This design was run with a modified .lib file in place of the original IHP SG13G2 PDK's. Gate delays, capacitances and power were changed (see the excerpt below), so these are not the results of the original IHP SG13G2. The PDK's .lef, .gds and wire RC files are unchanged.

`src/rtl/lcd_pkg.sv`:
```
// Shared definitions for the HD44780-style LCD bus engines: timing
// conversion helpers, register-select encodings and read-engine states.
package lcd_pkg;

  // RS line encodings: instruction/status register vs. data RAM
  localparam logic RS_INSTR = 1'b0;
  localparam logic RS_DATA  = 1'b1;

  // Busy flag position in the status byte; address counter occupies [6:0]
  localparam int BF_BIT = 7;

  typedef struct packed {
    logic       bf;
    logic [6:0] ac;
  } lcd_status_t;

  // Read engine states
  typedef enum logic [2:0] {
    ST_IDLE     = 3'd0,
    ST_WAIT_GNT = 3'd1,
    ST_SETUP    = 3'd2,
    ST_EHIGH    = 3'd3,
    ST_ELOW     = 3'd4,
    ST_DONE     = 3'd5
  } rd_state_t;

  // Nanoseconds to clock cycles, rounded up, never less than one cycle
  function automatic int ns2cyc(input int ns, input int clk_khz);
    longint p;
    longint c;
    p = longint'(ns) * longint'(clk_khz);
    c = (p + 64'sd999999) / 64'sd1000000;
    if (c < 1) c = 1;
    return int'(c);
  endfunction

  // Microseconds to clock cycles, rounded up, never less than one cycle
  function automatic int us2cyc(input int us, input int clk_khz);
    longint p;
    longint c;
    p = longint'(us) * longint'(clk_khz);
    c = (p + 64'sd999) / 64'sd1000;
    if (c < 1) c = 1;
    return int'(c);
  endfunction

endpackage

```
`src/rtl/lcd_cycle_timer.sv`:
```
// Loadable down-counter used to time each bus phase. Loading N makes
// o_done assert during the N-th cycle after the load edge, i.e. on the
// last cycle of an N-cycle phase.
module lcd_cycle_timer #(
  parameter int W = 4
) (
  input  logic         i_clk,
  input  logic         i_rst_n,
  input  logic         i_load,
  input  logic [W-1:0] i_load_val,
  output logic         o_done
);

  logic [W-1:0] r_count;

  // Load on phase entry, otherwise count down and rest at zero
  always_ff @(posedge i_clk or negedge i_rst_n) begin
    if (!i_rst_n) begin
      r_count <= '0;
    end else if (i_load) begin
      r_count <= i_load_val;
    end else if (r_count != '0) begin
      r_count <= r_count - W'(1);
    end
  end

  assign o_done = (r_count == W'(1));

endmodule

```
`src/rtl/lcd_read_controller.sv`:
```
// Read-side engine for the HD44780-style LCD bus. Runs RW=1 bus cycles
// for status reads (optionally polling until BF=0) and data reads, and
// returns the last byte read with a one-cycle response pulse.
//
// Request/response handshake: a request is taken on a cycle where
// req_valid && req_ready (req_ready is high only in IDLE); there is no
// backpressure on the response, rsp_valid is a single-cycle pulse and
// rsp_data/rsp_timeout hold their value until the next pulse.
module lcd_read_controller
  import lcd_pkg::*;
#(
  parameter int CLK_KHZ         = 20000,
  parameter int ADDR_SETUP_NS   = 100,
  parameter int E_HIGH_NS       = 500,
  parameter int E_LOW_NS        = 500,
  parameter int POLL_TIMEOUT_US = 10000
) (
  input  logic       mclk,
  input  logic       rst,
  input  logic       req_valid,
  output logic       req_ready,
  input  logic       req_rs,
  input  logic       req_poll,
  output logic       rsp_valid,
  output logic [7:0] rsp_data,
  output logic       rsp_timeout,
  output logic       bus_req,
  input  logic       bus_gnt,
  output logic       RS,
  output logic       RW,
  output logic       E,
  input  logic [7:0] DB_in,
  output logic [2:0] dbg_state
);

  localparam int SETUP_C = ns2cyc(ADDR_SETUP_NS, CLK_KHZ);
  localparam int EH_C    = ns2cyc(E_HIGH_NS, CLK_KHZ);
  localparam int EL_C    = ns2cyc(E_LOW_NS, CLK_KHZ);
  localparam int TMO_C   = us2cyc(POLL_TIMEOUT_US, CLK_KHZ);
  localparam int TMO_W   = $clog2(TMO_C) + 1;
  localparam int MAX_C   = (SETUP_C > EH_C) ? ((SETUP_C > EL_C) ? SETUP_C : EL_C)
                                            : ((EH_C > EL_C) ? EH_C : EL_C);
  localparam int CYC_W   = $clog2(MAX_C + 1);

  rd_state_t        r_state;
  rd_state_t        w_next;
  logic             r_rs;
  logic             r_poll;
  logic [7:0]       r_data;
  logic [TMO_W-1:0] r_tmo;
  logic [7:0]       r_rsp_data;
  logic             r_rsp_timeout;

  logic             w_accept;
  logic             w_in_cycle;
  logic             w_tmo_left;
  logic             w_bf;
  logic             w_tmr_load;
  logic [CYC_W-1:0] w_tmr_val;
  logic             w_tmr_done;

  assign w_accept   = (r_state == ST_IDLE) && req_valid;
  assign w_in_cycle = (r_state == ST_SETUP) || (r_state == ST_EHIGH) || (r_state == ST_ELOW);
  assign w_tmo_left = (r_tmo != '0);
  assign w_bf       = r_data[BF_BIT];

  lcd_cycle_timer #(
    .W(CYC_W)
  ) u_phase_timer (
    .i_clk      (mclk),
    .i_rst_n    (rst),
    .i_load     (w_tmr_load),
    .i_load_val (w_tmr_val),
    .o_done     (w_tmr_done)
  );

  // State register
  always_ff @(posedge mclk or negedge rst) begin
    if (!rst) begin
      r_state <= ST_IDLE;
    end else begin
      r_state <= w_next;
    end
  end

  // Next-state logic; a lost grant during a bus cycle aborts straight to DONE
  always_comb begin
    w_next = r_state;
    case (r_state)
      ST_IDLE: begin
        if (req_valid) w_next = ST_WAIT_GNT;
      end
      ST_WAIT_GNT: begin
        if (bus_gnt) w_next = ST_SETUP;
      end
      ST_SETUP: begin
        if (!bus_gnt)       w_next = ST_DONE;
        else if (w_tmr_done) w_next = ST_EHIGH;
      end
      ST_EHIGH: begin
        if (!bus_gnt)       w_next = ST_DONE;
        else if (w_tmr_done) w_next = ST_ELOW;
      end
      ST_ELOW: begin
        if (!bus_gnt) begin
          w_next = ST_DONE;
        end else if (w_tmr_done) begin
          // Keep the bus and read again while busy and time remains
          if (r_poll && w_bf && w_tmo_left) w_next = ST_SETUP;
          else                              w_next = ST_DONE;
        end
      end
      ST_DONE: begin
        w_next = ST_IDLE;
      end
      default: begin
        w_next = ST_IDLE;
      end
    endcase
  end

  // Phase timer reload whenever a timed phase is entered
  always_comb begin
    w_tmr_load = 1'b0;
    w_tmr_val  = '0;
    if (w_next != r_state) begin
      case (w_next)
        ST_SETUP: begin
          w_tmr_load = 1'b1;
          w_tmr_val  = CYC_W'(SETUP_C);
        end
        ST_EHIGH: begin
          w_tmr_load = 1'b1;
          w_tmr_val  = CYC_W'(EH_C);
        end
        ST_ELOW: begin
          w_tmr_load = 1'b1;
          w_tmr_val  = CYC_W'(EL_C);
        end
        default: begin
          w_tmr_load = 1'b0;
          w_tmr_val  = '0;
        end
      endcase
    end
  end

  // Request latch; polling only makes sense for status reads
  always_ff @(posedge mclk or negedge rst) begin
    if (!rst) begin
      r_rs   <= RS_INSTR;
      r_poll <= 1'b0;
    end else if (w_accept) begin
      r_rs   <= req_rs;
      r_poll <= req_poll && (req_rs == RS_INSTR);
    end
  end

  // Poll timeout: loaded at accept, counts every granted bus cycle, saturates at zero
  always_ff @(posedge mclk or negedge rst) begin
    if (!rst) begin
      r_tmo <= '0;
    end else if (w_accept) begin
      r_tmo <= TMO_W'(TMO_C);
    end else if (w_in_cycle && w_tmo_left) begin
      r_tmo <= r_tmo - TMO_W'(1);
    end
  end

  // Capture DB on the last E-high cycle, when the LCD output has long settled
  always_ff @(posedge mclk or negedge rst) begin
    if (!rst) begin
      r_data <= '0;
    end else if ((r_state == ST_EHIGH) && w_tmr_done && bus_gnt) begin
      r_data <= DB_in;
    end
  end

  // Response registers, updated only on entry to DONE so they hold between pulses
  always_ff @(posedge mclk or negedge rst) begin
    if (!rst) begin
      r_rsp_data    <= '0;
      r_rsp_timeout <= 1'b0;
    end else if ((w_next == ST_DONE) && (r_state != ST_DONE)) begin
      r_rsp_data    <= r_data;
      r_rsp_timeout <= !bus_gnt || (r_poll && w_bf);
    end
  end

  // Bus and handshake outputs decoded from state; E is gated by grant so a lost grant drops it at once
  always_comb begin
    req_ready = (r_state == ST_IDLE);
    bus_req   = (r_state == ST_WAIT_GNT) || w_in_cycle;
    RW        = w_in_cycle;
    RS        = w_in_cycle && (r_rs == RS_DATA);
    E         = (r_state == ST_EHIGH) && bus_gnt;
    rsp_valid = (r_state == ST_DONE);
  end

  assign rsp_data    = r_rsp_data;
  assign rsp_timeout = r_rsp_timeout;
  assign dbg_state   = r_state;

endmodule
```
`config.mk`:
```
export PLATFORM = ihp-sg13g2
export DESIGN_NAME = lcd_read_controller
export DESIGN_NICKNAME = d
export VERILOG_FILES = /design/src/rtl/lcd_pkg.sv /design/src/rtl/lcd_cycle_timer.sv /design/src/rtl/lcd_read_controller.sv
export SDC_FILE = /design/constraint.sdc
export NUM_CORES = 1
export LEC_CHECK = 0
export BUFFER_PORTS_ARGS = -buffer_cell sg13g2_buf_1
export CAP_MARGIN = 20
export CORE_ASPECT_RATIO = 1.1
export CORE_MARGIN = 22
export CORE_UTILIZATION = 30
export DETAILED_ROUTE_END_ITERATION = 10
export LIB_FILES = /design/modified/sg13g2_stdcell_typ_1p20V_25C.lib
export MAX_ROUTING_LAYER = Metal4
export PLACE_DENSITY = 0.6
export SKIP_CTS_REPAIR_TIMING = 1
export SYNTH_ARGS = -nofsm -noshare
export SYNTH_HDL_FRONTEND = slang
export SYNTH_HIERARCHICAL = 1
export SYNTH_SLANG_ARGS = --single-unit
```
`constraint.sdc`:
```
create_clock -name mclk -period 2.3 [get_ports mclk]
set_input_delay 0.115 -clock mclk [delete_from_list [all_inputs] [get_ports mclk]]
set_output_delay 0.115 -clock mclk [all_outputs]
set_load 0.05 [all_outputs]
```
`ihp-sg13g2_excerpts/config.mk`:
```
# Excerpt of ihp-sg13g2/config.mk
# A value set with ?= is a default, which the design's own settings replace.
export DONT_USE_CELLS += \
sg13g2_lgcp_1 \
sg13g2_sighold \
sg13g2_slgcp_1 \
sg13g2_dfrbp_2
export CORE_MARGIN ?= 17.5
export PLACE_DENSITY ?= 0.65
export MIN_ROUTING_LAYER    ?= Metal2
export MAX_ROUTING_LAYER    ?= Metal5
```
`ihp-sg13g2_excerpts/tech.lef`:
```
# Excerpt of ihp-sg13g2/lef/sg13g2_tech.lef
LAYER Metal2
  TYPE ROUTING ;
  DIRECTION VERTICAL ;
  PITCH 0.48 ;
  WIDTH 0.20 ;
END Metal2
LAYER Metal3
  TYPE ROUTING ;
  DIRECTION HORIZONTAL ;
  PITCH 0.42 ;
  WIDTH 0.20 ;
END Metal3
LAYER Metal4
  TYPE ROUTING ;
  DIRECTION VERTICAL ;
  PITCH 0.48 ;
  WIDTH 0.20 ;
END Metal4
LAYER Metal5
  TYPE ROUTING ;
  DIRECTION HORIZONTAL ;
  PITCH 0.42 ;
  WIDTH 0.20 ;
END Metal5
# Excerpt of ihp-sg13g2/lef/sg13g2_stdcell.lef
SITE CoreSite
  CLASS CORE ;
  SIZE 0.48 BY 3.78 ;
END CoreSite
```
`ihp-sg13g2_excerpts/setRC.tcl`:
```
# Excerpt of ihp-sg13g2/setRC.tcl
# kohm/um and pF/um, for estimates until the routed wires are extracted.
set_layer_rc -layer Metal2 -resistance 2.53519E-03 -capacitance 1.69121E-04
set_layer_rc -layer Metal3 -resistance 1.54329E-03 -capacitance 1.82832E-04
set_layer_rc -layer Metal4 -resistance 6.31424E-04 -capacitance 1.66454E-04
set_layer_rc -layer Metal5 -resistance 6.84051E-04 -capacitance 8.57431E-05
set_wire_rc -signal -resistance 2.07259E-03 -capacitance 1.73072E-04
set_wire_rc -clock -resistance 2.48603E-03 -capacitance 1.44812E-04
```
`ihp-sg13g2_excerpts/modified/cells.lib`:
```
/* modified .lib (not the original values) */
/* Excerpt of the modified library that the flow read. It holds, for a selection of cell families,
   the type with the most instances after synthesis (run 1). It also covers part of the worst setup
   path after synthesis (run 1). Some of that path's arcs have their delay table, with only the
   index points near the path's slews and loads. Of an arc's conditions, only those that set its
   delay on the path are kept. Further tables are examples, with their first few index points only.
   Other cells, attributes and tables are omitted. */
/* /design/modified/sg13g2_stdcell_typ_1p20V_25C.lib (modified) */
library (sg13g2_stdcell_typ_1p20V_25C) {
  delay_model : table_lookup;
  capacitive_load_unit (1,pf);
  leakage_power_unit : "1pW";
  time_unit : "1ns";
  voltage_unit : "1V";
  input_threshold_pct_fall : 50;
  input_threshold_pct_rise : 50;
  nom_voltage : 1.2;
  output_threshold_pct_fall : 50;
  output_threshold_pct_rise : 50;
  slew_lower_threshold_pct_fall : 20;
  slew_lower_threshold_pct_rise : 20;
  slew_upper_threshold_pct_fall : 80;
  slew_upper_threshold_pct_rise : 80;
  power_lut_template (POWER_7x7ds1) {
    variable_1 : input_transition_time;
    variable_2 : total_output_net_capacitance;
  }
  lu_table_template (TIMING_DELAY_7x7ds1) {
    variable_1 : input_net_transition;
    variable_2 : total_output_net_capacitance;
  }
  power_lut_template (passive_POWER_7x1ds1) {
    variable_1 : input_transition_time;
  }
  cell (sg13g2_a21oi_1) {
    area : 9.072;
    cell_leakage_power : 73.2653;
    pin (Y) {
      direction : "output";
      function : "!((A1*A2)+B1)";
      timing () {
        related_pin : "A1";
        timing_sense : negative_unate;
        timing_type : combinational;
        cell_rise (TIMING_DELAY_7x7ds1) {
          index_1 ("0.0186, 0.0966");
          index_2 ("0.001, 0.0234");
          values ( \
            "0.0886603, 0.337749", \
            "0.137304, 0.399096" \
          );
        }
      }
    }
    pin (A1) {
      direction : "input";
      capacitance : 0.00346601;
    }
    pin (A2) {
      direction : "input";
      capacitance : 0.00350691;
    }
    pin (B1) {
      direction : "input";
      capacitance : 0.00331003;
    }
  }
  cell (sg13g2_and2_1) {
    area : 9.072;
    cell_leakage_power : 70.1811;
    pin (X) {
      direction : "output";
      function : "(A*B)";
      timing () {
        related_pin : "B";
        timing_sense : positive_unate;
        timing_type : combinational;
        cell_rise (TIMING_DELAY_7x7ds1) {
          index_1 ("0.6408, 1.263");
          index_2 ("0.001, 0.0234, 0.039");
          values ( \
            "0.364454, 0.516094, 0.596799", \
            "0.466567, 0.64271, 0.726585" \
          );
        }
      }
    }
    pin (A) {
      direction : "input";
      capacitance : 0.00277139;
    }
    pin (B) {
      direction : "input";
      capacitance : 0.00276437;
    }
  }
  cell (sg13g2_buf_1) {
    area : 7.2576;
    cell_leakage_power : 100.388;
    pin (X) {
      direction : "output";
      function : "A";
    }
    pin (A) {
      direction : "input";
      capacitance : 0.00201442;
    }
  }
  cell (sg13g2_buf_16) {
    area : 45.36;
    pin (X) {
      direction : "output";
      function : "A";
      timing () {
        related_pin : "A";
        timing_sense : positive_unate;
        timing_type : combinational;
        cell_fall (TIMING_DELAY_7x7ds1) {
          index_1 ("0.3294, 0.6408");
          index_2 ("0.001, 0.3744, 0.624");
          values ( \
            "0.219627, 0.321849, 0.371001", \
            "0.286311, 0.401151, 0.451064" \
          );
        }
      }
    }
    pin (A) {
      direction : "input";
      capacitance : 0.0151744;
    }
  }
  cell (sg13g2_dfrbpq_1) {
    area : 48.9888;
    cell_leakage_power : 490.095;
    pin (Q) {
      direction : "output";
      function : "IQ";
      timing () {
        related_pin : "CLK";
        timing_sense : non_unate;
        timing_type : rising_edge;
        cell_fall (TIMING_DELAY_7x7ds1) {
          index_1 ("0.0186, 0.0966");
          index_2 ("0.039, 0.0648, 0.108");
          values ( \
            "0.399719, 0.493409, 0.650183", \
            "0.461829, 0.55547, 0.711996" \
          );
        }
      }
    }
    pin (CLK) {
      direction : "input";
      capacitance : 0.00357289;
      internal_power () {
        rise_power (passive_POWER_7x1ds1) {
          index_1 ("0.0186, 0.0966, 0.174");
          values ( \
            "0.0110468, 0.0106605, 0.0106869" \
          );
        }
      }
    }
    pin (D) {
      direction : "input";
      capacitance : 0.00183131;
    }
    pin (RESET_B) {
      direction : "input";
      capacitance : 0.00656179;
    }
    ff (IQ,IQN) {
      clear : "RESET_B'";
      clocked_on : "CLK";
      next_state : "D";
    }
  }
  cell (sg13g2_inv_1) {
    area : 5.4432;
    cell_leakage_power : 42.8422;
    pin (Y) {
      direction : "output";
      function : "!(A)";
      timing () {
        related_pin : "A";
        timing_sense : negative_unate;
        timing_type : combinational;
        cell_rise (TIMING_DELAY_7x7ds1) {
          index_1 ("0.0186, 0.0966, 0.174");
          index_2 ("0.001, 0.0234");
          values ( \
            "0.0361939, 0.149419", \
            "0.0701068, 0.224187", \
            "0.0870484, 0.283413" \
          );
        }
      }
    }
    pin (A) {
      direction : "input";
      capacitance : 0.00367034;
    }
  }
  cell (sg13g2_mux2_1) {
    area : 18.144;
    cell_leakage_power : 147.803;
    pin (X) {
      direction : "output";
      function : "(!S*A0)+(S*A1)";
      timing () {
        related_pin : "S";
        timing_sense : negative_unate;
        timing_type : combinational;
        when : "(A0 * !A1)";
        cell_fall (TIMING_DELAY_7x7ds1) {
          index_1 ("0.0966, 0.174");
          index_2 ("0.001, 0.0234");
          values ( \
            "0.259708, 0.359375", \
            "0.291832, 0.391321" \
          );
        }
      }
      internal_power () {
        related_pin : "S";
        rise_power (POWER_7x7ds1) {
          index_1 ("0.0186, 0.0966");
          index_2 ("0.001, 0.0234");
          values ( \
            "0.00889523, 0.00926822", \
            "0.00880572, 0.0091598" \
          );
        }
      }
    }
    pin (A0) {
      direction : "input";
      capacitance : 0.00233566;
    }
    pin (A1) {
      direction : "input";
      capacitance : 0.00242307;
    }
    pin (S) {
      direction : "input";
      capacitance : 0.00424226;
    }
  }
  cell (sg13g2_nand2_1) {
    area : 7.2576;
    cell_leakage_power : 67.4338;
    pin (Y) {
      direction : "output";
      function : "!(A*B)";
      timing () {
        related_pin : "A";
        timing_sense : negative_unate;
        timing_type : combinational;
        cell_rise (TIMING_DELAY_7x7ds1) {
          index_1 ("0.0186, 0.0966, 0.174");
          index_2 ("0.001, 0.0234");
          values ( \
            "0.0313508, 0.119867", \
            "0.0603137, 0.178728", \
            "0.0747674, 0.225365" \
          );
        }
      }
    }
    pin (A) {
      direction : "input";
      capacitance : 0.00317452;
    }
    pin (B) {
      direction : "input";
      capacitance : 0.00327593;
    }
  }
  cell (sg13g2_nor2_1) {
    area : 7.2576;
    cell_leakage_power : 58.8757;
    pin (Y) {
      direction : "output";
      function : "!(A+B)";
    }
    pin (A) {
      direction : "input";
      capacitance : 0.00301027;
    }
    pin (B) {
      direction : "input";
      capacitance : 0.00288987;
    }
  }
  cell (sg13g2_nor3_1) {
    area : 9.072;
    pin (Y) {
      direction : "output";
      function : "!(A+B+C)";
      timing () {
        related_pin : "A";
        timing_sense : negative_unate;
        timing_type : combinational;
        cell_rise (TIMING_DELAY_7x7ds1) {
          index_1 ("0.0186, 0.0966");
          index_2 ("0.039, 0.0648, 0.108");
          values ( \
            "0.576999, 0.892541, 1.42082", \
            "0.615933, 0.932581, 1.46167" \
          );
        }
      }
    }
    pin (A) {
      direction : "input";
      capacitance : 0.00298087;
    }
    pin (B) {
      direction : "input";
      capacitance : 0.00299204;
    }
    pin (C) {
      direction : "input";
      capacitance : 0.00286977;
    }
  }
  cell (sg13g2_o21ai_1) {
    area : 9.072;
    cell_leakage_power : 59.5208;
    pin (Y) {
      direction : "output";
      function : "!((A1+A2)*B1)";
      timing () {
        related_pin : "A1";
        timing_sense : negative_unate;
        timing_type : combinational;
        cell_rise (TIMING_DELAY_7x7ds1) {
          index_1 ("0.0186, 0.0966");
          index_2 ("0.001, 0.0234, 0.039");
          values ( \
            "0.0775361, 0.259407, 0.383941", \
            "0.110604, 0.296997, 0.42186" \
          );
        }
      }
      internal_power () {
        related_pin : "B1";
        rise_power (POWER_7x7ds1) {
          index_1 ("0.0186, 0.0966, 0.174");
          index_2 ("0.001, 0.0234, 0.039");
          values ( \
            "0.00153626, 0.00200214, 0.00199522", \
            "0.00139714, 0.00178803, 0.00182338", \
            "0.00153165, 0.00165681, 0.0017805" \
          );
        }
      }
    }
    pin (A1) {
      direction : "input";
      capacitance : 0.0032704;
    }
    pin (A2) {
      direction : "input";
      capacitance : 0.00324038;
    }
    pin (B1) {
      direction : "input";
      capacitance : 0.00311334;
    }
  }
  cell (sg13g2_or2_1) {
    area : 9.072;
    cell_leakage_power : 55.1496;
    pin (X) {
      direction : "output";
      function : "(A+B)";
      timing () {
        related_pin : "A";
        timing_sense : positive_unate;
        timing_type : combinational;
        cell_rise (TIMING_DELAY_7x7ds1) {
          index_1 ("0.0186, 0.0966, 0.174");
          index_2 ("0.001, 0.0234");
          values ( \
            "0.102024, 0.221437", \
            "0.16929, 0.289651", \
            "0.21267, 0.334604" \
          );
        }
      }
    }
    pin (A) {
      direction : "input";
      capacitance : 0.00229594;
    }
    pin (B) {
      direction : "input";
      capacitance : 0.00213632;
    }
  }
  cell (sg13g2_tielo) {
    area : 7.2576;
    cell_leakage_power : 41.0721;
    pin (L_LO) {
      direction : "output";
      function : "0";
    }
  }
  cell (sg13g2_xnor2_1) {
    area : 14.5152;
    cell_leakage_power : 112.965;
    pin (Y) {
      direction : "output";
      function : "!(A^B)";
      timing () {
        related_pin : "A";
        timing_sense : non_unate;
        timing_type : combinational;
        cell_rise (TIMING_DELAY_7x7ds1) {
          index_1 ("0.0186, 0.0966, 0.174");
          index_2 ("0.001, 0.0234");
          values ( \
            "0.0663632, 0.227426", \
            "0.0999641, 0.266671", \
            "0.120838, 0.300568" \
          );
        }
      }
    }
    pin (A) {
      direction : "input";
      capacitance : 0.00528448;
    }
    pin (B) {
      direction : "input";
      capacitance : 0.00478301;
    }
  }
}
```
(results with the modified .lib)
; Word-level counts from Yosys, hierarchy flattened
; Cells that the tools add are included.
[classes]
bitwise = 1
n_reduce_logical = 22
addsub = 2
muxes = 18
eq_ne = 12
[op_table]
columns = cell, count
row1 = 2-to-1 mux 19 bit, 2
row2 = 2-to-1 mux 3 bit, 9
row3 = nonzero test 19 bit, 1
row4 = "subtractor 19 x 1 -> 19 bit, second input constant", 1
row5 = one-hot mux 3 bit (5 select lines), 1
row6 = "equality test 3 x 2 -> 1 bit, second input constant", 4
row7 = "equality test 3 bit, second input constant", 4
row8 = 2-to-1 mux 4 bit, 3
row9 = logical AND 1 bit, 10
row10 = one-hot mux 4 bit (2 select lines), 1
row11 = "equality test 4 x 1 -> 1 bit, second input constant", 1
row12 = logical OR 1 bit, 4
row13 = nonzero test 2 bit, 2
row14 = nonzero test 4 bit, 1
row15 = "subtractor 4 x 1 -> 4 bit, second input constant", 1
row16 = "equality test 3 x 1 -> 1 bit, second input constant", 1
row17 = logical NOT 3 bit, 1
row18 = inequality test 3 bit, 1
row19 = "inequality test 3 bit, second input constant", 1
row20 = OR reduction 3 bit, 1
row21 = 2-to-1 mux 1 bit, 2
row22 = OR reduction 2 bit, 1
row23 = logical NOT 1 bit, 1
row24 = inverter 1 bit, 1
[totals]
output_inout_bits = 18
inputBits = 14
register_bits = 45
elab_cells = 63

; Depth between registers and ports, before layout
; Gate-level depths: netlist (run 1).
[logic_depth]
depth_word = 11
mapped_depth = 9
depth_no_buf = 8

; By module
; The synthesis (run 1) kept the hierarchy.
[by_module_without_submodules]
columns = mod, n_inst, seq_area_each_um2, cells_each, area_per_inst_um2
row1 = lcd_read_controller, 1, 2008.5, 208, 3801.1
row2 = lcd_cycle_timer, 1, 196.0, 20, 368.3

; Worst setup path before layout (run 1)
; No wires, ideal clock.
[synth_timing]
kind = reg2reg
startpoint = register r_state[0] (netlist: dbg_state[0])
endpoint = register r_rsp_data[0] (netlist: rsp_data[0])
setup_time_ns = 0.219
required_ns = 2.081
arrival_time_ns = 2.710
period_less_slack_ns = 2.929
n_path_buf = 2
path_slack_ns = -0.629
path_stages_with_launch = 8
path_cell_list = dfrbpq_1 buf_16 nor3_1 and2_1 o21ai_1 o21ai_1 buf_2 mux2_1
[synth_via]
word_cells_on_any_way = 17
classes_between = 6 x eq/ne / 9 x mux / 2 x reduce/logical
[synth_lines]
columns = item, line
row1 = from (decl), lcd_read_controller.sv:45  ; rd_state_t r_state;
row2 = from (signal assigned), lcd_read_controller.sv:82  ; r_state <= w_next;
row3 = logical NOT 3 bit, -
row4 = via req_ready, lcd_read_controller.sv:21  ; output logic req_ready,
row5 = one-hot mux 3 bit (5 select lines), lcd_read_controller.sv:89  ; case (r_state)
row6 = equality test 3 bit, lcd_read_controller.sv:184  ; end else if ((w_next == ST_DONE) && (r_state != ST_DONE)) begin
row7 = logical AND 1 bit, lcd_read_controller.sv:184
row8 = to (signal assigned), lcd_read_controller.sv:185  ; r_rsp_data <= r_data;
row9 = to (decl), lcd_read_controller.sv:51  ; logic [7:0] r_rsp_data;
; The timed path passes the listed nets, and every way through them passes these cells.
; A chain may end at the register's enable or synchronous reset.

; Final worst setup path (run 1)
[layout_timing]
startpoint = register r_tmo[10]
endpoint = register u_phase_timer.r_count[1]
[layout_via]
elab_chain_len = 11
word_cells_on_any_way = 18
classes_between = 4 x eq/ne / 9 x mux / 5 x reduce/logical
[layout_lines]
columns = item, line
row1 = from (decl), lcd_read_controller.sv:50  ; logic [TMO_W-1:0] r_tmo;
row2 = from (signal assigned), lcd_read_controller.sv:164  ; r_tmo <= TMO_W'(TMO_C);
row3 = from (signal assigned), lcd_read_controller.sv:166  ; r_tmo <= r_tmo - TMO_W'(1);
row4 = nonzero test 19 bit (*), lcd_read_controller.sv:64  ; assign w_tmo_left = (r_tmo != '0);
row5 = logical AND 1 bit (*), lcd_read_controller.sv:109  ; if (r_poll && w_bf && w_tmo_left) w_next = ST_SETUP;
row6 = 2-to-1 mux 3 bit (*), lcd_read_controller.sv:109
row7 = 2-to-1 mux 3 bit (*), lcd_read_controller.sv:107  ; end else if (w_tmr_done) begin
row8 = 2-to-1 mux 3 bit (*), lcd_read_controller.sv:105  ; if (!bus_gnt) begin
row9 = one-hot mux 3 bit (5 select lines) (*), lcd_read_controller.sv:89
row10 = equality test 3 bit or equality test 3 x 2 -> 1 bit (tied branches), lcd_read_controller.sv:127  ; case (w_next)
row11 = OR reduction 3 bit (no source line), -
row12 = 2-to-1 mux 1 bit, lcd_read_controller.sv:127
row13 = 2-to-1 mux 1 bit (*), lcd_read_controller.sv:126  ; if (w_next != r_state) begin
row14 = via w_tmr_load, lcd_read_controller.sv:58  ; logic w_tmr_load;
row15 = 2-to-1 mux 4 bit or nonzero test 2 bit (tied branches), -
row16 = to (signal assigned), lcd_cycle_timer.sv:21  ; r_count <= i_load_val;
row17 = to (signal assigned), lcd_cycle_timer.sv:23  ; r_count <= r_count - W'(1);
row18 = to (decl), lcd_cycle_timer.sv:14  ; logic [W-1:0] r_count;
; The timed path passes the listed nets; every way through them passes the cells marked *.

; The excerpt's cells in the synthesized netlist (run 1)
[synth_cells_by_type]
columns = cell_type, count, total_area_um2
row1 = dfrbpq_1, 45, 2204.5
row2 = mux2_1, 19, 344.7
row3 = o21ai_1, 18, 163.3
row4 = a21oi_1, 17, 154.2
row5 = nand2_1, 17, 123.4
row6 = nor2_1, 12, 87.1
row7 = nor3_1, 11, 99.8
row8 = and2_1, 8, 72.6
row9 = or2_1, 7, 63.5
row10 = inv_1, 7, 38.1
row11 = buf_1, 5, 36.3
row12 = xnor2_1, 3, 43.5
row13 = buf_16, 2, 90.7
row14 = tielo, 1, 7.3
row15 = types not in the excerpt (20), 56, 640.3
row16 = total, 228, 4169.3

; Cell delays on the worst setup path before layout (run 1)
; No wires, ideal clock.
[synth_launch]
kind = reg2reg
launch_clock_arrival_ns = 0.0000
[synth_path_arcs]
columns = cell_type, pins, edges, input_slew_ns, output_load_pF, arc_delay_ns, t_out_ns
row1 = dfrbpq_1, CLK -> Q, rise -> fall, 0.0000, 0.0649, 0.4790, 0.4790
row2 = buf_16, A -> X, fall -> fall, 0.3319, 0.0309, 0.2284, 0.7074
row3 = nor3_1, A -> Y, fall -> rise, 0.0491, 0.0620, 0.8741, 1.5815
row4 = and2_1, B -> X, rise -> rise, 1.1141, 0.0034, 0.4601, 2.0416
row5 = o21ai_1, A1 -> Y, rise -> fall, 0.1012, 0.0032, 0.0978, 2.1394
row6 = o21ai_1, A1 -> Y, fall -> rise, 0.0549, 0.0024, 0.1042, 2.2436
row7 = buf_2, A -> X, rise -> rise, 0.0766, 0.0379, 0.1932, 2.4368
row8 = mux2_1, S -> X, rise -> fall, 0.1198, 0.0018, 0.2731, 2.7099
[synth_capture]
arrival_time_ns = 2.7099
required_ns = 2.0813
path_slack_ns = -0.6286

(results with the modified .lib)
==> results.ini, run 1 <==
[outcome]
outcome=finished, final reports clean

[sta]
setup_violations=0
slew_headroom=0.836
setup_tns_ns=0
fmax_ghz=0.462
finalHoldViolCount=0
drv_fanout=0
finalCriticalPeriod_ns=2.16
fin_skew_ns=0.00704
finalMaxSlewViolations=0
worst_pin_slew_ns=0.412
layout_setup_ws_ns=0.136
holdWs_ns=0.0331
finalCritPeriodShare=0.941

[critical_path]
cp.required_ns=2.40
r2r-start=r_tmo[10]$_DFFE_PN0P_
regToRegSetupSlack_ns=0.14
arrival_ns=2.26
critPathLaunch=r_tmo[10]$_DFFE_PN0P_
r2r_cells=7
critPathCapture=u_phase_timer/r_count[1]$_DFFE_PN0P_
timing.rr.end=u_phase_timer/r_count[1]$_DFFE_PN0P_
end_kind=flop
crit_type=flop to flop
worstSetupStartpointType=flop
crit_fanout=6

[layout]
postLayoutCoreUtil=0.348
fin_nets=312
syn_to_final_growth_pct=13.4
fill_cells=890
regArea_um2=2210
multi_input_area_um2=1790
layout-drive-gt1-share=0.124
n_antenna_cell=0

[worst_hold_path]
holdCritPathClass=input pin to flop
hp-start=req_poll
holdPathStages=3

[clock_network]
numClockSinks=45
cts_tree=built
cts_inserted_buffers=9
clockBufferDepth=2
path_clk_slew_ns=0.07
clock_latency_ns=0.33
cts_htree_levels=3
clock-root-buffer=buf_4

[drt]
first_iter_violations=70
vias=1798
viasPerCell=6.01
ant_nets=0
post-route-drc-count=0
wire_per_inst_um=24.1
wirelength_mm=7.22
first_pass_iters=4

[floorplanning]
die_h_um=168
coreArea_um2=13600
initial_core_util=0.307
die_area_um2=26200
taps=0
io_pins=32
rows=32
die_w_um=156

[placement]
port_buffers=31
gp_congestion=0.590
post-dp-hpwl_mm=5.63
pre_cts_slack_ns=-0.0319

[synthesis]
synth_area_um2=4170
yosysSeqAreaShare=0.529
synth_ff_type=dfrbpq_1
syn_area_per_cell_um2=18.3
synthCells=228
ys_types=34
ys_seq_elements=45
ys.warnings.count=4

[power_and_ir_drop]
vdd_drop_max_v=0.00644
powerDensity_nw_per_um2=570
power_leakage_nw=411

[grt]
antenna_found_initial=0
gr-total-overflow=0
grt_pass1_vias=1925
grt_max_degree=9
grt.total_usage=0.0536
grt_pass1_wl_mm=11.5

[job]
timing.max_cap.violations=0

-- cell usage in the layout (no fill, tap or decap), types with 3 or more instances in the layout --
master / synthesis / routed
buf_4: 0 / 9
buf_1: 5 / 60
a21oi_1: 17 / 15
nor3_1: 11 / 10
nand2_1: 17 / 16
and2_1: 8 / 7
or2_1: 7 / 7
nor2b_1: 5 / 3
a22oi_1: 4 / 4
nand2b_1: 8 / 8
o21ai_1: 18 / 18
nor3_2: 2 / 3
nand4_1: 5 / 5
dfrbpq_1: 45 / 42
buf_2: 1 / 6
nand3_1: 8 / 8
and3_1: 5 / 5
mux2_1: 19 / 19
xnor2_1: 3 / 3
dfrbpq_2: 0 / 3
a21oi_2: 2 / 4
nor2_1: 12 / 12
inv_1: 7 / 10
-- Yosys cell counts, types with 3 or more instances --
cell	count	area [um^2]
or2_1	7	63.5
nor2b_1	5	45.4
nand2_1	17	123
a22oi_1	4	43.4
mux2_1	19	345
xnor2_1	3	43.5
and3_1	5	63.5
inv_1	7	38.1
dfrbpq_1	45	2200
nor2_1	12	87.1
o21ai_1	18	163
and2_1	8	72.6
nand3_1	8	72.6
nand4_1	5	54.4
buf_1	5	36.3
nor3_1	11	99.8
a21oi_1	17	154
nand2b_1	8	72.6
-- registers in the layout, summed over array words and instances (netlist names) --
signal	cells
r_data	8
dbg_state	3
r_tmo	19
rsp_data	8
r_poll	1
rsp_timeout	1
u_phase_timer/r_count	4
r_rs	1
-- worst min-delay path by stage --
stage,end,slack (ns)
2_1_floorplan,r_data[0]$_DFFE_PN0P_,0.27
3_3_place_gp,r_poll$_DFFE_PN0P_,0.38
3_5_place_dp,r_poll$_DFFE_PN0P_,0.40
4_1_cts,r_poll$_DFFE_PN0P_,0.02
5_1_grt,r_poll$_DFFE_PN0P_,0.01
6_report,r_poll$_DFFE_PN0P_,0.03
-- critical path: stages (launching register included) --
cell and delay, ns:
dfrbpq_1 0.34, nor3_1 0.24, and4_2 0.47, a21oi_2 0.19
a21oi_2 0.20, nor2b_2 0.13, a21oi_1 0.19, a22oi_1 0.16
-- logic make-up (layout without fill, tap and decap cells) --
| kind of cell | after synthesis | after routing | synth area share |
|---|---|---|---|
| simple gates | 99 | 99 | 0.223 |
| other cells | 1 | 2 | 0.00174 |
| buf+inv | 17 | 87 | 0.0500 |
| mux | 19 | 19 | 0.0827 |
| xor+xnor | 3 | 3 | 0.0104 |
| compound gates | 44 | 44 | 0.103 |
| flops | 45 | 45 | 0.529 |
-- final cells by class --
| type | count | share of cell area |
|---|---|---|
| sequential | 45 | 0.468 |
| multi-input combinational | 165 | 0.379 |
| timing repair buffer | 67 | 0.109 |
| clock buffer | 9 | 0.0276 |
| inverter | 8 | 0.0104 |
| clock inverter | 3 | 0.00345 |
| tie | 2 | 0.00307 |
-- stage by stage --
step	power (W)	cells	cell area [um^2]
floorplan	0.00219	229	4200
global placement	0.00238	284	4530
detailed placement	0.00239	284	4530
CTS	0.00271	296	4680
global route	0.00284	299	4730
finish	0.00270	299	4730
-- per-layer routing --
metal | global-route usage | share of wire | vias to the layer above | wire, um
Metal1 | - | - | 973 | -
Metal2 | 0.0925 | 0.52 | 810 | 3780
Metal3 | 0.0650 | 0.46 | 15 | 3340
Metal4 | 0 | 0.014 | 0 | 99
Metal5 | - | 0 | - | 0
-- report_power, final --
part | total, W | switching (W) | internal, W
logic | 0.000899 | 0.000572 | 0.000327
clock network | 0.000326 | 0.000196 | 0.000130
registers | 0.00147 | 0.000110 | 0.00136
Power figures use the tool's default switching activity.
==> inputs of run 2 (changes only) <==
--- a/config.mk
+++ b/config.mk
@@ -13,7 +13,7 @@
 export DETAILED_ROUTE_END_ITERATION = 10
 export LIB_FILES = /design/modified/sg13g2_stdcell_typ_1p20V_25C.lib
 export MAX_ROUTING_LAYER = Metal4
-export PLACE_DENSITY = 0.6
+export PLACE_DENSITY_LB_ADDON = 0.15
 export SKIP_CTS_REPAIR_TIMING = 1
 export SYNTH_ARGS = -nofsm -noshare
 export SYNTH_HDL_FRONTEND = slang
(results with the modified .lib)
==> run 2 against run 1 <==
Largest power group unchanged. Highest routed layer unchanged. Cell count increased by 4.0%. Combinational power increased by 5.0%. Sequential cell count unchanged. Critical endpoint unchanged.
==> results.ini, run 2 (same netlist as run 1, synthesis figures left out) <==
[drt]
wl_metal2_mm=4.10
first_pass_iters=4
first_iter_violations=81
ant_nets=0
viasPerCell=6.02
wl_metal3_mm=3.62
post-route-drc-count=0
wirelength_mm=7.80
vias=1873
wl_metal4_um=73
wire_per_inst_um=25.1

[power_and_ir_drop]
powerDensity_nw_per_um2=569
power_leakage_nw=404
vdd_drop_max_v=0.00562

[critical_path]
path_depth=7
crit_chain=nor4_2 > and4_2 > a21oi_2 > a21oi_2 > nor2b_2 > a21oi_1 > a22oi_1
crit_path_top_delay_cell=and4_2
end_kind=flop
worst_path_most_repeated_cell=a21oi_2
crit_type=flop to flop
crit_fanout=8
r2r_cells=7
slowest_delay_ns=0.47
arrival_ns=2.28
regToRegSetupSlack_ns=0.1
worstSetupStartpointType=flop
cp.required_ns=2.38
critical_path_buf_inv_count=0
critical-path-top-delay-family=simple AND/OR/NAND/NOR gates

[floorplanning]
coreArea_um2=13600
die_area_um2=26200
io_pins=32
rows=32
taps=0
die_w_um=156
initial_core_util=0.307
die_h_um=168

[grt]
antenna_found_initial=0
grt.total_usage=0.0594
grt_max_degree=9
grt_pass1_wl_mm=12.6
gr-total-overflow=0
grt_pass1_vias=1972

[clock_network]
path_clk_slew_ns=0.07
cts_htree_levels=3
clockBufferDepth=2
clock_latency_ns=0.33
cts_tree=built
numClockSinks=45
cts_inserted_buffers=9
clock-root-buffer=buf_4

[worst_hold_path]
holdCritPathClass=input pin to flop
holdPathStages=3

[sta]
finalCritPeriodShare=0.957
setup_violations=0
slew_headroom=0.825
layout_setup_ws_ns=0.0994
finalMaxSlewViolations=0
finalCriticalPeriod_ns=2.20
finalHoldViolCount=0
fin_skew_ns=0.00768
drv_fanout=0
fmax_ghz=0.454
worst_pin_slew_ns=0.438
rsz0062_at_grt=true

[job]
timing.max_cap.violations=0

[placement]
gp_congestion=0.590
pre_cts_slack_ns=0.0514
placed_cells=287
port_buffers=31
post-dp-hpwl_mm=6.00

[layout]
multi_input_area_um2=1800
layout-drive-gt1-share=0.129
top_register=r_tmo
postLayoutCoreUtil=0.356
largest_reg_flops=19
n_antenna_cell=0
fill_cells=911
final_common_cell=buf_1
stdcell_count=311
fin_nets=320
most-common-layout-cells=buf_1, dfrbpq_1, mux2_1
syn_to_final_growth_pct=16.0
regArea_um2=2210

[outcome]
outcome=finished, final reports clean

run 2: tightest hold or removal path, cell delays in order:
cell	delay (ns)
buf_1	0.07
nand2b_1	0.06
o21ai_1	0.07
run 2: area by class of cell:
cell class / instances / share of cell area
Sequential cell: 45 / 0.458
Multi-Input combinational cell: 165 / 0.372
Inverter: 8 / 0.0101
Timing Repair Buffer: 75 / 0.121
Tie cell: 2 / 0.00300
Clock buffer: 13 / 0.0330
Clock inverter: 3 / 0.00338
run 2: routing by layer:
layer,vias up,share of wire,global-route usage
Metal5,-,0,-
Metal4,0,0.0094,0
Metal3,21,0.46,0.0707
Metal2,854,0.53,0.104
Metal1,998,-,-
run 2: path summary, 6_finish.rpt:
kind                                             from                                   end
worst max-delay path            r_tmo[14]$_DFFE_PN0P_  u_phase_timer/r_count[1]$_DFFE_PN0P_
worst min-delay path                         req_poll                    r_poll$_DFFE_PN0P_
worst max register to register  r_tmo[14]$_DFFE_PN0P_  u_phase_timer/r_count[1]$_DFFE_PN0P_
worst min register to register     r_poll$_DFFE_PN0P_                    r_poll$_DFFE_PN0P_
max in group asynchronous                         rst               rsp_data[1]$_DFFE_PN0P_
min in group asynchronous                         rst                dbg_state[2]$_DFF_PN0_
run 2: where the power goes:
part | switching, W | total [W] | internal (W)
clock network | 0.000204 | 0.000351 | 0.000147
registers | 0.0000965 | 0.00146 | 0.00136
logic | 0.000600 | 0.000944 | 0.000345
total | 0.000900 | 0.00275 | 0.00185
run 2: stage by stage:
stage	setup TNS (ns)	total power, W	cell area [um^2]	hold WS [ns]
global placement	0	0.00241	4560	0.383
finish	0	0.00275	4840	0.0273
CTS	-0.0141	0.00276	4740	0.0130
floorplan	-0.239	0.00219	4200	0.274
global route	-0.0569	0.00292	4840	0.0241
detailed placement	0	0.00241	4560	0.385
==> inputs of run 3 (changes only) <==
--- a/config.mk
+++ b/config.mk
@@ -5,17 +5,16 @@
 export SDC_FILE = /design/constraint.sdc
 export NUM_CORES = 1
 export LEC_CHECK = 0
-export BUFFER_PORTS_ARGS = -buffer_cell sg13g2_buf_1
 export CAP_MARGIN = 20
 export CORE_ASPECT_RATIO = 1.1
 export CORE_MARGIN = 22
 export CORE_UTILIZATION = 30
 export DETAILED_ROUTE_END_ITERATION = 10
+export DONT_BUFFER_PORTS = 1
 export LIB_FILES = /design/modified/sg13g2_stdcell_typ_1p20V_25C.lib
 export MAX_ROUTING_LAYER = Metal4
 export PLACE_DENSITY_LB_ADDON = 0.15
 export SKIP_CTS_REPAIR_TIMING = 1
 export SYNTH_ARGS = -nofsm -noshare
 export SYNTH_HDL_FRONTEND = slang
-export SYNTH_HIERARCHICAL = 1
 export SYNTH_SLANG_ARGS = --single-unit
(results with the modified .lib)
==> run 3 against run 2 <==
The run now ends with max-fanout violations unresolved. Global-route usage decreased by 0.17 points. Die area fell by 0.35%. Worst hold slack gained 0.022 ns. Total power grew 6.2%. Critical path type unchanged. Critical endpoint is now u_phase_timer.r_count[3]$_DFFE_PN0P_. Highest routed layer unchanged.
==> results.ini, run 3 <==
[sta]
finalHoldViolCount=0
finalMaxSlewViolations=0
fmax_ghz=0.440
worst_pin_slew_ns=0.951
drv_fanout=2
finalCritPeriodShare=0.988
slew_headroom=0.621
rsz0062_at_grt=true
fin_skew_ns=0.00837
finalCriticalPeriod_ns=2.27
setup_violations=0

[critical_path]
worst_path_most_repeated_cell=a221oi_1
end_kind=flop
crit_fanout=4
regToRegSetupSlack_ns=0.03
critical_path_buf_inv_count=0
slowest_delay_ns=0.41
crit_path_top_delay_cell=a221oi_1
crit_type=flop to flop
worstSetupStartpointType=flop
crit_chain=nor4_2 > and3_2 > a21oi_2 > a221oi_1 > a221oi_1 > or3_1
cp.required_ns=2.43
arrival_ns=2.40
critical-path-top-delay-family=simple AND/OR/NAND/NOR gates

[grt]
grt_pass1_wl_mm=12.1
gr-total-overflow=0
grt_pass1_vias=1878
grt.total_usage=0.0577
grt_max_degree=46
antenna_found_initial=0

[clock_network]
clockBufferDepth=2
clock-root-buffer=buf_4
cts_htree_levels=3
cts_inserted_buffers=9
numClockSinks=45
cts_tree=built
clock_latency_ns=0.33
path_clk_slew_ns=0.08

[synthesis]
synth_commonest_cells=dfrbpq_1, nor2_1, mux2_1, nand2_1, nor3_1
yosysMostFrequentCell=dfrbpq_1
ys_types=34
synthCells=227
synth_area_leaders=dfrbpq_1, mux2_1, nor2_1
ys_seq_elements=45
synth_nets=241
yosysTopAreaCell=dfrbpq_1
synth_area_um2=4150
yosysSeqAreaShare=0.531
synth_ff_type=dfrbpq_1
ys.warnings.count=1
yosysTopAreaCellShare=0.531
syn_area_per_cell_um2=18.3

[power_and_ir_drop]
netSwitchingPower_w=0.000960
combPwrFrac=0.328
vdd_drop_max_v=0.00571
p_clk_frac=0.121
swShare=0.329
power.share.sequential=0.551
power.internal_w=0.00196
powerDensity_nw_per_um2=583
power_leakage_nw=406

[drt]
first_iter_violations=47
wire_per_inst_um=26.2
post-route-drc-count=0
ant_nets=0
vias=1811
viasPerCell=5.98
first_pass_iters=4
wirelength_mm=7.94

[placement]
place_area_um2=4410
post-dp-hpwl_mm=5.62
gp_congestion=0.596
port_buffers=0

[floorplanning]
initial_core_util=0.307
io_pins=32
taps=0
coreArea_um2=13500
die_area_um2=26100
die_w_um=156
rows=32
die_h_um=167

[outcome]
violations=max-fanout violations
outcome=finished, violations left

[layout]
fin_nets=313
final_common_cell=buf_1
postLayoutCoreUtil=0.371
largest_reg_flops=19
syn_to_final_growth_pct=20.8
n_antenna_cell=0
layout-drive-gt1-share=0.175
design_area_um2=5010
most-common-layout-cells=buf_1, dfrbpq_1, nor2_1
top_register=r_tmo

[worst_hold_path]
holdCritPathClass=input pin to flop

[job]
timing.max_cap.violations=0

## run 3: cell count changes after synthesis, moves of 5 or more
| cell | previous run | this run |
|---|---|---|
| o21ai_1 | 18 | 11 |
| or2_1 | 7 | 1 |
| a21oi_1 | 17 | 9 |
| nor4_1 | 2 | 7 |
| nor2_1 | 12 | 22 |
| xnor2_1 | 3 | 8 |
## run 3: cells by family (layout without fill, tap and decap cells)
kind of cell              after synthesis  after routing  share of synthesized area
and+or+nand+nor                       107            107                      0.244
DFF                                    45             45                      0.531
AOI/OAI and AO/OA                      27             27                     0.0673
muxes                                  19             19                     0.0831
buffers and inverters                  19             95                     0.0389
xor gates and xnor gates               10             10                     0.0350
## run 3: final timing paths
path,from,endpoint,cells past startpoint
setup / recovery,r_tmo[14]$_DFFE_PN0P_,u_phase_timer.r_count[3]$_DFFE_PN0P_,6
hold / removal,bus_gnt,dbg_state[2]$_DFF_PN0_,2
setup reg to reg,r_tmo[14]$_DFFE_PN0P_,u_phase_timer.r_count[3]$_DFFE_PN0P_,6
hold reg to reg,r_poll$_DFFE_PN0P_,r_poll$_DFFE_PN0P_,2
max in group asynchronous,rst,r_data[1]$_DFFE_PN0P_,1
min in group asynchronous,rst,r_tmo[12]$_DFFE_PN0P_,1
## run 3: area by class of cell
cell class | instances | area, um^2
fillers | 842 | 8510
flip-flops and latches | 45 | 2220
repair buffers | 72 | 735
clock buffers | 12 | 152
multi-input cells | 163 | 1840
inverters | 8 | 49.0
clock inverters | 3 | 16.3
## run 3: metal layers
layer / track usage / vias up / routed length [um]
Metal5: - / - / 0
Metal4: 0 / 0 / 46
Metal3: 0.0695 / 12 / 3730
Metal2: 0.100 / 818 / 4160
Metal1: - / 981 / -
## run 3: power by group through the flow
| stage | Sequential, W | Clock [W] | Combinational, W |
|---|---|---|---|
| 6_report | 0.00161 | 0.000354 | 0.000957 |
| 5_1_grt | 0.00163 | 0.000401 | 0.00106 |
| 4_1_cts | 0.00161 | 0.000372 | 0.000897 |
| 3_5_place_dp | 0.00164 | 0 | 0.000891 |
| 3_3_place_gp | 0.00164 | 0 | 0.000899 |
| 2_1_floorplan | 0.00163 | 0 | 0.000657 |
## run 3: stage by stage
stage	setup TNS [ns]	total power, W	std cells	worst slack (ns)	hold slack (ns)
final	0	0.00292	303	0.0277	0.0492
after global routing	-0.227	0.00310	303	-0.113	0.0495
after CTS	-0.466	0.00288	275	-0.159	-0.0896
after detailed placement	-0.356	0.00253	260	-0.144	0.282
after global placement	-0.431	0.00254	260	-0.160	0.282
after floorplan	0	0.00228	227	0.0253	0.274
